## src/rtl/mandel_iter_core.sv

```systemverilog
// Mandelbrot escape-time engine: iterates z = z^2 + c in signed Q3.13, one step per clock,
// and reports the iteration count at escape or at the cap through a start/done handshake.
module mandel_iter_core #(
  parameter int unsigned MAX_ITER = 127
) (
  input  logic        CLK_100MHz,
  input  logic        reset,
  input  logic        start,
  input  logic [15:0] c_re,
  input  logic [15:0] c_im,
  output logic        busy,
  output logic        done,
  output logic [7:0]  iter_count,
  output logic        escaped
);

  typedef enum logic [1:0] {StIdle, StIter, StDone} state_e;

  localparam logic [7:0]         MaxIter  = 8'(MAX_ITER);
  localparam logic signed [23:0] SatMax   = 24'sd32767;
  localparam logic signed [23:0] SatMin   = -24'sd32768;
  localparam logic signed [23:0] EscLimit = 24'sd32768;

  state_e             r_state, w_state_d;
  logic signed [15:0] r_zr, r_zi, r_cre, r_cim;
  logic [7:0]         r_n;
  logic [7:0]         r_iter_count;
  logic               r_escaped;

  logic signed [31:0] w_zr_ext, w_zi_ext;
  logic signed [31:0] w_prod_rr, w_prod_ii, w_prod_ri;
  logic signed [23:0] w_pr, w_pi, w_px, w_mag, w_re_next, w_im_next;
  logic               w_escape, w_cap;

  function automatic logic signed [15:0] sat16(input logic signed [23:0] v);
    if (v > SatMax) return 16'sh7FFF;
    else if (v < SatMin) return 16'sh8000;
    else return v[15:0];
  endfunction

  // 32-bit products cannot overflow: |z|^2 <= 2^30.
  assign w_zr_ext  = {{16{r_zr[15]}}, r_zr};
  assign w_zi_ext  = {{16{r_zi[15]}}, r_zi};
  assign w_prod_rr = w_zr_ext * w_zr_ext;
  assign w_prod_ii = w_zi_ext * w_zi_ext;
  assign w_prod_ri = w_zr_ext * w_zi_ext;

  assign w_pr = {{5{w_prod_rr[31]}}, w_prod_rr[31:13]};
  assign w_pi = {{5{w_prod_ii[31]}}, w_prod_ii[31:13]};
  assign w_px = {{5{w_prod_ri[31]}}, w_prod_ri[31:13]};

  assign w_mag     = w_pr + w_pi;
  assign w_re_next = w_pr - w_pi + {{8{r_cre[15]}}, r_cre};
  assign w_im_next = (w_px <<< 1) + {{8{r_cim[15]}}, r_cim};

  assign w_escape = w_mag > EscLimit;
  assign w_cap    = r_n == MaxIter;

  always_comb begin
    w_state_d = r_state;
    unique case (r_state)
      StIdle:  if (start) w_state_d = StIter;
      StIter:  if (w_escape || w_cap) w_state_d = StDone;
      StDone:  w_state_d = StIdle;
      default: w_state_d = StIdle;
    endcase
  end

  always_ff @(posedge CLK_100MHz) begin
    if (reset) begin
      r_state      <= StIdle;
      r_zr         <= '0;
      r_zi         <= '0;
      r_cre        <= '0;
      r_cim        <= '0;
      r_n          <= '0;
      r_iter_count <= '0;
      r_escaped    <= 1'b0;
    end else begin
      r_state <= w_state_d;
      unique case (r_state)
        StIdle: begin
          if (start) begin
            r_cre <= c_re;
            r_cim <= c_im;
            r_zr  <= '0;
            r_zi  <= '0;
            r_n   <= '0;
          end
        end
        StIter: begin
          if (w_escape) begin
            r_iter_count <= r_n;
            r_escaped    <= 1'b1;
          end else if (w_cap) begin
            r_iter_count <= MaxIter;
            r_escaped    <= 1'b0;
          end else begin
            r_zr <= sat16(w_re_next);
            r_zi <= sat16(w_im_next);
            r_n  <= r_n + 8'd1;
          end
        end
        default: ;
      endcase
    end
  end

  assign busy       = r_state != StIdle;
  assign done       = r_state == StDone;
  assign iter_count = r_iter_count;
  assign escaped    = r_escaped;

endmodule

```

## config.mk

```make
export PLATFORM = ihp-sg13g2
export DESIGN_NAME = mandel_iter_core
export DESIGN_NICKNAME = d
export VERILOG_FILES = /design/src/rtl/mandel_iter_core.sv
export SDC_FILE = /design/constraint.sdc
export NUM_CORES = 2
export LEC_CHECK = 0
export BUFFER_PORTS_ARGS = -buffer_cell sg13g2_buf_2
export CORE_MARGIN = 30
export CORE_UTILIZATION = 30
export CTS_CLUSTER_SIZE = 8
export DETAILED_ROUTE_END_ITERATION = 8
export PLACE_DENSITY = 0.42
export SYNTH_ARGS = -nofsm -noshare
export SYNTH_HDL_FRONTEND = slang
export SYNTH_SLANG_ARGS = --single-unit
```

## constraint.sdc

```tcl
create_clock -name CLK_100MHz -period 16.4 [get_ports CLK_100MHz]
set_input_delay 1.64 -clock CLK_100MHz [delete_from_list [all_inputs] [get_ports CLK_100MHz]]
set_output_delay 1.64 -clock CLK_100MHz [all_outputs]
set_load 0.01 [all_outputs]
```

==> impl_results.md <==
- Initial antenna violation count: 2
- Crit path required time: 16500 ps
- Failing checks: fanout limit
- Syn Std Cell Area: between 80000 and 90000 sq um
- Max rail drop VDD: 4.85 mV
- RSZ-0062 raised after global routing: false
- Post-route DRC: 0
- Area of placed instances: approximately 80000 sq um
- Setup CP Type: reg2reg
- Antenna diode count: 0
- Clk sinks: slightly above 80
- FF-to-FF Start: r_zr[9]$_SDFFE_PP0P_
- Global-route wire length before repair: 357000 um
- Vias in the first global route: just under 50000
- Worst hold path startpoint: r_zr[6]$_SDFFE_PP0P_
- P per Cell Area: around 51 nW/um^2
- Top post-synthesis cells by area: xnor2_1 (18%), nand2_1 (9.4%), o21ai_1 (8.8%)
- Post-DP HPWL: 207000 um
- Routed Metal4 length: 9150 um
- Fmax achieved: 0.109 GHz
- Post-Syn Area per Cell: approximately 11 sq um
- Post-layout util: 0.283
- CORE AREA: about 280000 sq um
- Largest net degree at the start of global routing: 17
- Worst Tran Pin Value: 830 ps
- Final period utilization: 0.558
- CTS resizes: 0
- Setup WS post-layout: slightly above 7000 ps
- Worst Reg-to-Reg Cells: 42
- WL Metal3: 112000 um
- Post-synthesis register bit count: 83
- Crit end category: flip-flop
- Yosys top cell area share: 0.175
- Port bufs: 45
- Slew Limit Fails: 0
- Minimum clock period: 9140 ps
- Inst Count DP: ~7700
- Reg-to-reg endpoint: r_zi[7]$_SDFFE_PP0P_
- Layout area overhead: -5.97%
- Share of cells above drive strength 1: 0.0119
- Initial DRT Pass Iterations: 5
- Post-synthesis cell type count: 40
- Crit path from: r_zr[9]$_SDFFE_PP0P_
- Maximum fanout along the worst path: 8
- Maximum root-to-sink buffer count: 2
- Worst path most repeated cell: buf_1
- Clk Latency, worst-skew pair: 260 ps
- FF-to-FF setup slack: just over 7000 ps
- CTS tree: built
- All-layer global routing usage: 0.0858
- Routed Antenna Nets: 0
- Metal2 Wirelength: around 120000 um
- Die X: 595 um
- Worst hold path stage count: 2
- Max-Cap Viols: 0
- Initial Utilization: 0.301
- Slew margin rel.: 0.669
- Max-fanout violation count: 1
- Worst path arrival time: 9240 ps
- Setup Skew: around 21 ps
- Design area: ~81000 sq um
- Setup WS pre-CTS: 7260 ps
- Predominant post-synthesis flop cell: dfrbpq_1
- Leakage power: between 10000 and 15000 nW
- Initial DRC Count: a little over 3000
- Num ports: between 40 and 50
- Area leader, netlist: xnor2_1
- Final Hold Fails: 0
- Number of hold buffers added after CTS: 0
- Setup Buffers After CTS: 0
- Die ar.: roughly 350000 sq um
- Warning count from the yosys run: 1
- Number of H-tree levels: 4
- Status: finished, violations left
- Crit path to: r_zi[7]$_SDFFE_PP0P_
- CTS buffer count: 17
- Crit-path max cell delay: roughly 670 ps
- Final setup viols: 0
- Std cell rows: approximately 140
- Hold Path Class: reg2reg
- Fin cells: slightly below 8000
- Mapped Cells: just over 8000
- Worst-path clk slew: approximately 30 ps
- Number of fill cells: just over 20000
- CP max-delay cell: a221oi_1
- Routed WL: around 240000 um
- Vias: about 51000
- DR vias/cell: between 6 and 7
- Tap Cells: 0
- Die Ht: around 590 um
- Seq/Total Area, Yosys: 0.0474
- CP Launch Type: flip-flop
- Nets: 7752
- Final TNS setup: 0 ps
- Root Buffer: buf_16
- Overflow after GRT: 0
- Wire per inst: 31.4 um
- Final GP Congestion: 0.496
[flip-flops by register name (all words and copies together) (netlist names)]
name and cells:
r_cim 16, iter_count 8, r_state 2, r_cre 16
escaped 1, r_n 8, r_zi 16, r_zr 16
[worst max-delay path: cells and delay by family, from the launching register on]
kind                      cells  cell delay [ps]
DFF                           1              250
and+or+nand+nor              12             2010
buffers and inverters         9             2180
xor gates and xnor gates      4              860
AOI/OAI and AO/OA            17             3680
[area by class of cell]
type / instances / area, sq um / share of cell area
tie: 83 / 602 / 0.00746
sequential: 83 / 4070 / 0.0504
timing repair buffer: 538 / 3990 / 0.0494
clock buffer: 17 / 771 / 0.00955
clock inverter: 13 / 70.8 / 0.000876
inverter: 255 / 1390 / 0.0172
multi-input combinational: 6739 / 69800 / 0.865
[power by group]
part | internal (W) | switching [W] | total [W]
combinational | 0.00119 | 0.00232 | 0.00351
clock | 0.000152 | 0.0000989 | 0.000263
sequential | 0.000332 | 0.0000381 | 0.000371
[cell families after synthesis]
| family | after synthesis | synth area share |
|---|---|---|
| compound gates | 2010 | 0.234 |
| xor+xnor | 1429 | 0.242 |
| buf+inv | 1316 | 0.139 |
| flops | 83 | 0.0474 |
| mux | 107 | 0.0235 |
| other cells | 1 | 0.0000845 |
| simple gates | 3193 | 0.314 |
[cell usage after synthesis (all sizes together) (207+ instances only)]
cell,n
xnor2,1037
and2,244
buf,1061
a21o,219
o21ai,832
xor2,392
nand2,1122
a22oi,207
inv,255
nand3,211
a21oi,631
nor2,606
[stage by stage]
stage | power [W] | hold slack (ps)
final | 0.00414 | 302
after global routing | 0.00452 | 323
after floorplan | 0.00314 | 265
after global placement | 0.00385 | 286
after CTS | 0.00414 | 297
after detailed placement | 0.00386 | 286
[routing by layer]
metal / track usage / up-vias / share of wire
Metal5: 0.000190 / - / 0.0019
Metal4: 0.000880 / 53 / 0.038
Metal3: 0.146 / 1286 / 0.46
Metal2: 0.201 / 23700 / 0.50
Metal1: - / 25900 / -
[worst min path at each step]
stage	slack, ps	endpoint
after global placement	290	r_zr[6]$_SDFFE_PP0P_
after CTS	300	r_zr[6]$_SDFFE_PP0P_
final	300	r_zr[6]$_SDFFE_PP0P_
after global routing	320	iter_count[3]$_SDFFE_PP0P_
after detailed placement	290	r_zr[6]$_SDFFE_PP0P_
after floorplan	260	r_n[7]$_SDFFE_PP0P_
[layout by cell type (no fill, tap or decap), types with 6 or more instances in the layout]
| cell | instances |
|---|---|
| xor2_1 | 392 |
| and2_1 | 244 |
| tiehi | 83 |
| and4_1 | 31 |
| buf_2 | 45 |
| nand2b_1 | 197 |
| xnor2_1 | 1037 |
| or2_1 | 155 |
| nor3_1 | 145 |
| nand2_2 | 7 |
| a21oi_1 | 626 |
| and3_1 | 58 |
| or4_1 | 6 |
| nand4_1 | 137 |
| a221oi_1 | 121 |
| or3_1 | 38 |
| a21o_1 | 219 |
| buf_1 | 493 |
| nor2b_1 | 151 |
| a22oi_1 | 207 |
| nor3_2 | 8 |
| nand3_1 | 211 |
| nand2_1 | 1115 |
| dfrbpq_1 | 83 |
| nand3b_1 | 38 |
| mux2_1 | 103 |
| o21ai_1 | 832 |
| nor2_1 | 603 |
| inv_1 | 267 |
| buf_16 | 17 |
| nor4_1 | 40 |
No activity file was read; power rests on OpenSTA's default activity.
